===== config.mk =====
export PLATFORM = asap7
export DESIGN_NAME = apb_cmd_master
export DESIGN_NICKNAME = d
export VERILOG_FILES = /design/src/rtl/apb_cmd_master.sv
export SDC_FILE = /design/constraint.sdc
export NUM_CORES = 1
export LEC_CHECK = 0
export BUFFER_PORTS_ARGS = -buffer_cell BUFx2_ASAP7_75t_R
export CORE_ASPECT_RATIO = 2
export CORE_MARGIN = 2
export CORE_UTILIZATION = 51
export CORNER = TC
export DETAILED_ROUTE_END_ITERATION = 8
export MAX_ROUTING_LAYER = M5
export PLACE_DENSITY_LB_ADDON = 0.15
export SETUP_SLACK_MARGIN = 15.0
export SLEW_MARGIN = 20
export SYNTH_ARGS = -nofsm -noshare
export SYNTH_HDL_FRONTEND = slang
export SYNTH_SLANG_ARGS = --single-unit

===== constraint.sdc =====
# times in ps, capacitances in fF
create_clock -name pclk -period 314 [get_ports pclk]
set_input_delay 15.7 -clock pclk [delete_from_list [all_inputs] [get_ports pclk]]
set_output_delay 15.7 -clock pclk [all_outputs]
set_load 2 [all_outputs]

===== src/rtl/apb_cmd_master.sv =====
// APB requester: turns valid/ready commands into single APB transfers
// (SETUP then ACCESS with optional wait states) and returns one response
// pulse per transfer carrying read data, slave error and timeout status.
//
// state  | meaning
// IDLE   | no transfer in flight, cmd_ready high
// SETUP  | psel high, penable low, address/data launched
// ACCESS | psel and penable high, waiting for pready or timeout
module apb_cmd_master #(
  parameter int ADDR_W      = 8,
  parameter int DATA_W      = 8,
  parameter int TIMEOUT_CYC = 16,
  parameter int CNT_W       = 8
) (
  input  logic              pclk,
  input  logic              presetn,
  input  logic              cmd_valid,
  output logic              cmd_ready,
  input  logic              cmd_write,
  input  logic [ADDR_W-1:0] cmd_addr,
  input  logic [DATA_W-1:0] cmd_wdata,
  output logic              rsp_valid,
  output logic [DATA_W-1:0] rsp_rdata,
  output logic              rsp_err,
  output logic              rsp_timeout,
  output logic              busy,
  output logic              psel,
  output logic              penable,
  output logic              pwrite,
  output logic [ADDR_W-1:0] paddr,
  output logic [DATA_W-1:0] pwdata,
  input  logic [DATA_W-1:0] prdata,
  input  logic              pready,
  input  logic              pslverr
);

  localparam logic [1:0] ST_IDLE   = 2'd0;
  localparam logic [1:0] ST_SETUP  = 2'd1;
  localparam logic [1:0] ST_ACCESS = 2'd2;

  // Count value seen on the last allowed wait cycle; only meaningful when
  // the timeout is enabled.
  localparam logic [CNT_W-1:0] TO_LAST = CNT_W'(TIMEOUT_CYC - 1);

  logic [1:0]       state;
  logic [CNT_W-1:0] wait_cnt;
  logic             timeout_hit;

  // Handshake and status flags decoded straight from the state register.
  assign cmd_ready   = (state == ST_IDLE);
  assign busy        = (state != ST_IDLE);
  assign timeout_hit = (TIMEOUT_CYC != 0) && (wait_cnt == TO_LAST);

  // Transfer sequencing, APB outputs and response registers.
  always_ff @(posedge pclk) begin
    if (!presetn) begin
      state       <= ST_IDLE;
      wait_cnt    <= '0;
      psel        <= 1'b0;
      penable     <= 1'b0;
      pwrite      <= 1'b0;
      paddr       <= '0;
      pwdata      <= '0;
      rsp_valid   <= 1'b0;
      rsp_rdata   <= '0;
      rsp_err     <= 1'b0;
      rsp_timeout <= 1'b0;
    end else begin
      rsp_valid <= 1'b0;
      case (state)
        ST_IDLE: begin
          if (cmd_valid) begin
            state   <= ST_SETUP;
            psel    <= 1'b1;
            penable <= 1'b0;
            pwrite  <= cmd_write;
            paddr   <= cmd_addr;
            pwdata  <= cmd_write ? cmd_wdata : '0;
          end
        end
        ST_SETUP: begin
          state    <= ST_ACCESS;
          penable  <= 1'b1;
          wait_cnt <= '0;
        end
        ST_ACCESS: begin
          if (pready) begin
            state       <= ST_IDLE;
            psel        <= 1'b0;
            penable     <= 1'b0;
            rsp_valid   <= 1'b1;
            rsp_err     <= pslverr;
            rsp_timeout <= 1'b0;
            rsp_rdata   <= pwrite ? '0 : prdata;
          end else begin
            wait_cnt <= wait_cnt + 1'b1;
            if (timeout_hit) begin
              state       <= ST_IDLE;
              psel        <= 1'b0;
              penable     <= 1'b0;
              rsp_valid   <= 1'b1;
              rsp_err     <= 1'b1;
              rsp_timeout <= 1'b1;
              rsp_rdata   <= '0;
            end
          end
        end
        default: begin
          state   <= ST_IDLE;
          psel    <= 1'b0;
          penable <= 1'b0;
        end
      endcase
    end
  end

endmodule


---- Word-level counts from Yosys, hierarchy flattened ----
Index checks and enable logic that the tools add are counted.
cells by class
  add/subtract/negate cells ............... 1
  equality and inequality tests ........... 6
  muxes and demuxes ....................... 21
  bitwise operators ....................... 1
  reduce and logical (&&, ||, !) cells .... 10
operator list
  operator                                                         count
  8-bit two-way mux                                                5
  8-bit one-hot mux with 2 select lines                            1
  2-bit AND reduction                                              5
  1-bit two-way mux                                                9
  8-bit by 1-bit adder with 8-bit output, second input constant    1
  8-bit by 4-bit == test with 1-bit output, second input constant  1
  2-bit two-way mux                                                3
  1-bit one-hot mux with 3 select lines                            2
  2-bit one-hot mux with 3 select lines                            1
  2-bit nonzero test                                               3
  2-bit inequality test, second input constant                     2
  3-bit inequality test, second input constant                     1
  3-bit AND reduction                                              1
  2-bit by 1-bit == test with 1-bit output, second input constant  1
  2-bit == test, second input constant                             1
  2-bit zero test                                                  1
  1-bit inverter                                                   1
storage, ports and cells
  register bits after elaboration ......... 40
  output and inout port bits .............. 32
  word-level logic and storage cells ...... 50

---- Logic depth before layout (Yosys ltp) ----
Gate-level depths: netlist of run 1.
  word-level depth ........................ 4
  depth in mapped cells ................... 6
  gate-level depth less buffers ........... 4

---- Worst setup path after synthesis of run 1 ----
Ideal clock, no wire load.
  kind .................................... reg-to-reg
  start ................................... register wait_cnt[0]
  end ..................................... register rsp_rdata[0]
  setup time .............................. 5.8 ps
  arrival time ............................ 241.0 ps
  slack ................................... 67.3 ps
  cell stages (with the launch flop) ...... 5
  buffers on the path ..................... 0
  clock period less this slack ............ 246.7 ps
  cell sequence ........................... DFFHQNx1 > OR4x1 > OR5x2 > AO22x2 > AO22x2
between the ends
  longest elaborated chain between the ends .. 3
RTL lines
  element                                   line  source
  from (decl)                               46    logic [CNT_W-1:0] wait_cnt;
  from (signal assigned)                    96    wait_cnt <= wait_cnt + 1'b1;
  8-bit by 4-bit == test with 1-bit output  52    assign timeout_hit = (TIMEOUT_CYC != 0) && (wait_cnt == TO_LAST);
  2-bit nonzero test (no source line)       --
  2-bit AND reduction (no source line)      --
  to (signal assigned)                      94    rsp_rdata <= pwrite ? '0 : prdata;
  to (decl)                                 23    output logic [DATA_W-1:0] rsp_rdata,
No other way between the ends.
A chain may end at the register's enable or synchronous reset.

---- Worst setup path in the final report of run 1 ----
  start ................................... register wait_cnt[0]
  end ..................................... register rsp_rdata[6]
The elaborated chain is that of the path after synthesis.

==> results of run 1 <==
[worst register-to-register path, delay by kind of cell (launching register included)]
family	cells	stage delay (ps)
flip-flops	1	75
AO/OA/AOI/OAI	2	74
AND/OR/NAND/NOR	2	117
[final cells by class]
cell class,instances,area (um2),share of cell area
Tap cell,70,2.04,0.0618
Multi-Input combinational cell,104,10.5,0.319
Sequential cell,39,11.4,0.344
Inverter,40,1.76,0.0534
Clock buffer,8,0.714,0.0216
Timing Repair Buffer,90,6.59,0.200
[registers in the layout (all words and copies together), names as in the netlist]
register / flops
paddr: 8
pwdata: 8
rsp_rdata: 8
wait_cnt: 8
state: 2
psel: 1
pwrite: 1
rsp_err: 1
rsp_timeout: 1
rsp_valid: 1
[per-stage QoR]
stage	total power (uW)	cell area, um2	hold WS [ps]	setup slack, ps	cells
after floorplan	197	24.4	22.4	67.3	193
after global placement	213	30.3	41.3	57.5	316
after detailed placement	213	30.3	41.5	54.0	316
after CTS	295	33.0	4.90	49.1	351
after global routing	302	33.0	2.02	43.7	351
final	293	33.0	6.28	47.6	351
[cells by family (layout without fill, tap and decap cells)]
logic type / after synthesis / after routing
DFF: 39 / 39
buffers and inverters: 50 / 138
xor gates and xnor gates: 1 / 1
AOI/OAI and AO/OA: 41 / 41
and+or+nand+nor: 62 / 62
[layer usage]
| metal | routed length [um] | vias up | global-route usage |
|---|---|---|---|
| M7 | 0 | - | - |
| M5 | 35 | 0 | 0.0284 |
| M2 | 188 | 955 | 0.0954 |
| M4 | 67 | 33 | 0.0367 |
| M6 | 0 | 0 | - |
| M3 | 262 | 101 | 0.112 |
| M1 | - | 815 | - |
[cells in the final DEF (no fill, tap or decap), types with 2 or more instances in the layout]
cell type,instances
AND2x2,12
OA21x2,3
OR3x1,5
AO21x1,12
AND3x1,15
AOI21x1,2
AND5x1,3
OR2x2,9
OR5x2,2
BUFx2,95
OA211x2,11
NOR2x1,3
NAND2x1,5
INVx1,39
DFFHQNx1,39
BUFx3,2
AND4x1,6
AO22x2,9
OAI21x1,4
[repair_timing]
| item | 4_1_cts | 5_1_grt |
|---|---|---|
| hold endpoints to repair | 18 | 0 |
| resized for setup | 0 | 0 |
| hold buffers | 27 | 0 |
[worst paths after layout]
check / from / depth (start not counted) / slack (ps) / end
worst max-delay path: wait_cnt[0] / 4 / 48 / rsp_rdata[6]
worst min-delay path: cmd_wdata[5] / 4 / 6 / pwdata[5]
worst max register to register: wait_cnt[0] / 4 / 48 / rsp_rdata[6]
worst min register to register: rsp_err / 1 / 53 / rsp_err
[power by group through the flow]
stage	Sequential (uW)	Clock (uW)	Combinational [uW]
5_1_grt	157	87.4	58.2
4_1_cts	157	82.8	55.5
2_1_floorplan	163	0	34.0
3_3_place_gp	163	0	49.4
3_5_place_dp	163	0	49.6
6_report	157	81.4	55.1
==> flow_summary.yaml, run 1 <==
power_and_ir_drop:
  p_leak_uw: 0.0297
  p_int_uw: 219
  vdd_drop_max_mv: 3.18
  p_seq_frac: 0.534
  power_frac_comb: 0.188
  p_clk_frac: 0.278
  netSwitchingFraction: 0.252
  p_sw_uw: 73.8
  power_density_nw_per_um2: 8880
floorplanning:
  core.rowCount: 35
  ios: 62
  start_util: 0.537
  die-area_um2: 123
  die_w_um: 8.89
  core_um2: 45.4
  die_h_um: 13.8
yosys:
  synth_adder_area_share: 0
  netlist_area_um2: 24.4
  ys_seq_area_frac: 0.466
  synth.avg_cell_area_um2: 0.126
  synth_nets: 223
  ys_warn_count: 1
  ys_ff_latch: 39
  ys_top_cells_by_count: "DFFHQNx1, INVx1, AND3x1"
  ys_types: 22
  synthSimpleGateAreaFrac: 0.235
  synth_area_leaders: "DFFHQNx1, INVx1, AND3x1, AO22x2, OA211x2"
  yosysTopAreaCellShare: 0.466
  syn_inst: 193
  synth_comb_area_leader: "simple AND/OR/NAND/NOR gates"
  synth-xor-area-share: 0.00657
  ys_async_sr_fraction: 0
  synth_compound_area_frac: 0.191
  synth_area_leader_cell: "DFFHQNx1"
  ys.flop_type: "DFFHQNx1"
worst_setup_path:
  cp.required_ps: 366
  start_kind: "flop"
  path_cells: "OR4x1, OR5x2, AO22x2, AO22x2"
  worst_path_max_delay_cell: "DFFHQNx1"
  worstSetupEndpointType: "flop"
  path_buf_inv: 0
  crit_top_cell: "AO22x2"
  critPathKind: "reg2reg"
  critPathMaxFanout: 8
  path_delay_family: "simple AND/OR/NAND/NOR gates"
  worstPathArrival_ps: 319
  max_stage_delay_ps: 75
cells_and_area:
  area_delta_synth_final_pct: 35.3
  diodes: 0
  n_fill_cell: 232
  drive_above_1_share: 0.520
  final_util: 0.727
  fin_nets: 310
sta:
  worstMarginPinSlew_ps: 126
  setup_tns_ps: 0
  slew_headroom: 0.605
  clock_skew_ps: 4.20
  rsz0062_at_grt: "false"
  min_period_over_period: 0.848
  slew_viol_final: 0
  hold_viol: 0
  setup_viol: 0
  period_needed_ps: 266
  max_freq_mhz: 3750
routing:
  wl_per_cell_um: 1.58
  via_per_inst: 5.42
  vias: 1904
  dr.pass1.iters: 2
  drt_iter0_markers: 7
  wl_um: 553
  postRouteAntennaNets: 0
  drc_errors: 0
clocking:
  clock_sinks: 39
  clock_path_buffers: 2
  clk_pin_slew_ps: 34
  cts-buffers-inserted: 5
  htree_levels: 2
  cts_tree: "built"
  clockRootBuffer: "BUFx2"
  clk-insertion-delay-late_ps: 53
  post-cts-setup-buffers: 0
grt:
  grt_max_degree: 38
  grt_pass1_vias: 1985
  grt_use_total: 0.0724
  grt_pass1_wl_um: 882
  grt-ovfl-total: 0
status:
  status: "finished clean"
placement:
  place_congestion: 0.566
  dp_hpwl_um: 420
  portBuffers: 61
flow_run:
  maxCapViolCount: 0
hold_path:
  hold_path_class: "in2reg"
Note: power is estimated with default switching activity, not from simulation.
==> inputs of run 2 (changes only) <==
ABC_AREA = 1   (was unset)
CORE_UTILIZATION = 47   (was 51)
clock period = 240 ps   (was 314 ps; I/O delays follow)
==> flow_summary.yaml, run 2 <==
status:
  status: "finished clean"
yosys:
  ys_seq_area_frac: 0.422
  synth_compound_area_frac: 0.237
  netlist_area_um2: 27.0
  synthSimpleGateAreaFrac: 0.234
  ys_top_cells_by_count: "INVx1, DFFHQNx1, OA21x2"
  synth_adder_area_share: 0
  ys.flop_type: "DFFHQNx1"
  synth_area_leaders: "DFFHQNx1, OA21x2, INVx1, OAI21x1, NAND3x1"
  ys_warn_count: 1
  synth_comb_area_leader: "compound AO/OA/AOI/OAI gates"
  ys_async_sr_fraction: 0
  synth_nets: 244
  ys_types: 25
  synth.most_common_cell: "INVx1"
  synth.avg_cell_area_um2: 0.126
  ys_ff_latch: 39
  synth-xor-area-share: 0
  syn_inst: 214
  synth_area_leader_cell: "DFFHQNx1"
  yosysTopAreaCellShare: 0.422
cells_and_area:
  final_cell_mix: "BUFx2, INVx1, DFFHQNx1, OA21x2"
  final_util: 0.688
  multi_input_area_um2: 12.8
  fin_nets: 363
  area_delta_synth_final_pct: 42.3
  final_common_cell: "BUFx2"
  diodes: 0
  drive_above_1_share: 0.521
  n_fill_cell: 301
  seq_area_um2: 11.4
routing:
  wl_per_cell_um: 1.49
  dr.pass1.iters: 4
  postRouteAntennaNets: 0
  drc_errors: 0
  drt_iter0_markers: 35
  vias: 2151
  via_per_inst: 5.22
  wl_um: 613
worst_setup_path:
  critPathKind: "reg2reg"
  path_buf_inv: 2
  rr_worst_depth: 7
  start_kind: "flop"
  path_delay_family: "flip-flops"
  path_cells: "NOR2x2, NAND2x2, INVx3, AOI21x1, INVx3, NAND3x1, OAI21x1"
  reg2reg_from: "wait_cnt[0]"
  timing.rr.end: "rsp_rdata[7]"
  worstSetupEndpointType: "flop"
  r2r_setup_slack_ps: 18
  worstPathArrival_ps: 274
  max_stage_delay_ps: 73
  cp.required_ps: 292
  worst_path_max_delay_cell: "DFFHQNx1"
  critPathMaxFanout: 10
  crit_top_cell: "INVx3"
hold_path:
  hold_depth: 4
  holdPathEnd: "pwdata[7]"
  hold_path_class: "in2reg"
  hp-start: "cmd_wdata[7]"
placement:
  dp_hpwl_um: 466
  dp_slack_ps: 14.4
  place_congestion: 0.560
  portBuffers: 61
sta:
  hold_viol: 0
  setup_slack_ps: 17.8
  min_period_over_period: 0.926
  max_freq_mhz: 4500
  setup_viol: 0
  worstMarginPinSlew_ps: 78.5
  slew_viol_final: 0
  setup_tns_ps: 0
  slew_headroom: 0.755
  rsz0062_at_grt: "true"
  clock_skew_ps: 4.88
  period_needed_ps: 222
grt:
  grt_pass1_wl_um: 962
  grt_pass1_vias: 2134
  grt_use_total: 0.0713
  grt-ovfl-total: 0
  grt_max_degree: 17
clocking:
  clock_sinks: 39
  clk-insertion-delay-late_ps: 55
  clock_path_buffers: 2
  htree_levels: 2
  cts_tree: "built"
  clockRootBuffer: "BUFx2"
  cts-buffers-inserted: 5
  clk_pin_slew_ps: 36
floorplanning:
  core_um2: 55.7
  die-area_um2: 138
  core.rowCount: 39
  start_util: 0.484
  die_w_um: 9.36
  ios: 62
  die_h_um: 14.7
power_and_ir_drop:
  vdd_drop_max_mv: 7.10
  power_density_nw_per_um2: 9930
  p_leak_uw: 0.0345
flow_run:
  maxCapViolCount: 0
run 2: cell count changes in the layout (fill, tap and decap cells not counted), moves of 8 or more:
cell,before,now
OR2x2,9,1
NAND3x1,0,10
BUFx2,95,111
OA21x2,3,21
AO22x2,9,0
AO22x1,0,8
BUFx3,2,14
OA211x2,11,0
OAI21x1,4,14
run 2: how the worst max path moves through the flow:
| stage | from | to | slack, ps | cells past startpoint |
|---|---|---|---|---|
| final | wait_cnt[0] | rsp_rdata[7] | 18 | 7 |
| after global routing | wait_cnt[0] | rsp_rdata[1] | 9 | 7 |
| after CTS | wait_cnt[1] | rsp_rdata[1] | 18 | 7 |
| after detailed placement | wait_cnt[1] | rsp_rdata[1] | 14 | 6 |
| after global placement | wait_cnt[1] | rsp_rdata[1] | 18 | 6 |
| after floorplan | wait_cnt[1] | rsp_err | 14 | 6 |
run 2: kinds of logic (layout without fill, tap and decap cells):
family / Yosys count / count (layout)
flops: 39 / 39
buf+inv: 57 / 177
simple gates: 60 / 60
compound gates: 58 / 58
run 2: timing repair:
item,4_1_cts,5_1_grt
endpoints found under the setup margin,9,17
setup buffers,1,4
pin swaps,1,3
gates resized for setup,0,3
cloned,0,0
hold buffers,37,7
hold endpoints to repair,29,7
run 2: per-layer routing:
layer / part of all wire / wire, um / vias to the layer above / track usage
M5: 0.064 / 39 / 0 / 0.0273
M4: 0.12 / 74 / 39 / 0.0386
M2: 0.31 / 193 / 1084 / 0.0879
M3: 0.50 / 305 / 108 / 0.114
M6: 0 / 0 / 0 / -
M1: - / - / 920 / -
M7: 0 / 0 / - / -
run 2: area by class of cell:
class | instances | area share
clock buffer | 6 | 0.0114
clock inverter | 2 | 0.00380
inverter | 49 | 0.0589
multi-input combinational | 118 | 0.335
sequential | 39 | 0.296
tap | 78 | 0.0593
timing repair buffer | 120 | 0.235
run 2: worst reg2reg max path: cells and delay by family (launching register included):
family / cells / stage delay [ps]
compound gates: 2 / 38
buf+inv: 2 / 40
flops: 1 / 73
simple gates: 3 / 70
run 2: per-stage QoR:
stage	total power (uW)	instance area [um2]	cells	hold WS (ps)
detailed placement	282	33.9	355	39.6
finish	381	38.4	412	4.36
global placement	282	33.9	355	39.4
floorplan	260	27.0	214	16.8
global route	393	38.4	412	0.876
CTS	380	37.3	401	0.399
run 2: power breakdown:
part           leakage (uW)  internal (uW)  switching [uW]  total [uW]
Combinational        0.0253           43.6            39.4        82.9
Sequential          0.00865            201            4.23         205
Clock              0.000563           28.7            64.4        93.1
Total                0.0345            273             108         381
==> inputs of run 3 (changes only) <==
CORE_UTILIZATION = 49   (was 47)
CTS_BUF_LIST = BUFx2_ASAP7_75t_R BUFx4_ASAP7_75t_R BUFx8_ASAP7_75t_R   (was unset)
==> flow_summary.yaml, run 3 (synthesized netlist as in run 2, its figures left out) <==
placement:
  portBuffers: 61
  place_congestion: 0.561
  dp_hpwl_um: 457
clocking:
  clock_sinks: 39
  htree_levels: 2
  clk_pin_slew_ps: 37
  cts-buffers-inserted: 5
  clockRootBuffer: "BUFx2"
  cts_tree: "built"
  clk-insertion-delay-late_ps: 55
  clock_path_buffers: 2
routing:
  drc_errors: 0
  dr.pass1.iters: 3
  vias: 2118
  wl_um: 601
  postRouteAntennaNets: 0
  wl_per_cell_um: 1.48
  drt_iter0_markers: 22
  via_per_inst: 5.23
hold_path:
  hold_path_class: "in2reg"
floorplanning:
  die-area_um2: 134
  core.rowCount: 38
  start_util: 0.507
  die_w_um: 9.24
  ios: 62
  die_h_um: 14.5
  core_um2: 53.2
power_and_ir_drop:
  power_density_nw_per_um2: 9970
  totalPowerFinal_uw: 378
  vdd_drop_max_mv: 6.22
  p_leak_uw: 0.0342
sta:
  rsz0062_at_grt: "true"
  holdWs_ps: 2.84
  slew_viol_final: 0
  period_needed_ps: 224
  min_period_over_period: 0.933
  clock_skew_ps: 5.58
  setup_tns_ps: 0
  setup_viol: 0
  slew_headroom: 0.749
  max_freq_mhz: 4470
  hold_viol: 0
  worstMarginPinSlew_ps: 80.3
cells_and_area:
  final_util: 0.713
  diodes: 0
  final_cell_mix: "BUFx2, INVx1, DFFHQNx1, OA21x2"
  multi_input_area_um2: 12.8
  seq_area_um2: 11.4
  drive_above_1_share: 0.514
  n_fill_cell: 272
  final_common_cell: "BUFx2"
  fin_nets: 358
  area_delta_synth_final_pct: 40.7
worst_setup_path:
  critPathMaxFanout: 4
  critPathKind: "reg2reg"
  start_kind: "flop"
  worst_path_max_delay_cell: "DFFHQNx1"
  crit_top_cell: "OAI21x1"
  worstPathArrival_ps: 263
  max_stage_delay_ps: 69
  worstSetupEndpointType: "flop"
  path_cells: "NOR2x1, NAND2x2, INVx3, AOI21x1, OAI21x1, BUFx3, OAI21x1"
  cp.required_ps: 279
grt:
  grt_use_total: 0.0725
  use_m2: 0.0953
  grt_pass1_vias: 2145
  grt-ovfl-total: 0
  grt_max_degree: 21
  grt_use_m4: 0.0352
  grt_pass1_wl_um: 970
  grt-busiest-layer: "M3"
  grtUsagem3: 0.113
status:
  status: "finished clean"
flow_run:
  maxCapViolCount: 0
[run 3: per-stage QoR]
step                      cell area, um2  instances  worst slack [ps]
final                               37.9        405              16.1
after global routing                37.9        405              7.52
after CTS                           37.6        403              14.4
after detailed placement            33.9        353              9.38
after global placement              33.9        353              12.6
after floorplan                     27.0        214              13.5
[run 3: repair_timing]
item	CTS	global route
setup buffers	5	1
gates cloned	1	0
hold buffers	36	1
gates resized for setup	1	3
endpoints found under the hold margin	29	1
endpoints found under the setup margin	9	15
pin swaps	7	7
[run 3: final timing paths]
kind | start | endpoint | slack [ps] | cells past startpoint
worst max-delay path | wait_cnt[2] | rsp_err | 16 | 7
worst min-delay path | pslverr | rsp_err | 3 | 4
worst max register to register | wait_cnt[2] | rsp_err | 16 | 7
worst min register to register | rsp_rdata[0] | rsp_rdata[0] | 50 | 1
[run 3: critical path, delay by kind of cell, from the launching register on]
family	cells	cell delay [ps]
buf+inv	2	34
simple gates	2	44
compound gates	3	60
flops	1	69
[run 3: layout make-up]
class	count	area share
Clock buffer	6	0.0115
Clock inverter	2	0.00384
Inverter	49	0.0596
Multi-Input combinational cell	118	0.338
Sequential cell	39	0.300
Tap cell	76	0.0584
Timing Repair Buffer	114	0.227
Timing Repair inverter	1	0.00154
[run 3: report_power, final]
part | total (uW) | internal [uW] | switching, uW
combinational | 80.8 | 41.7 | 39.1
sequential | 205 | 201 | 4.12
clock | 92.5 | 28.7 | 63.8
[run 3: per-layer routing]
layer	part of all wire	vias to the layer above	wire (um)
M1	-	910	-
M2	0.33	1081	196
M3	0.50	94	301
M4	0.098	33	59
M5	0.075	0	45
M6	0	0	0
M7	0	-	0
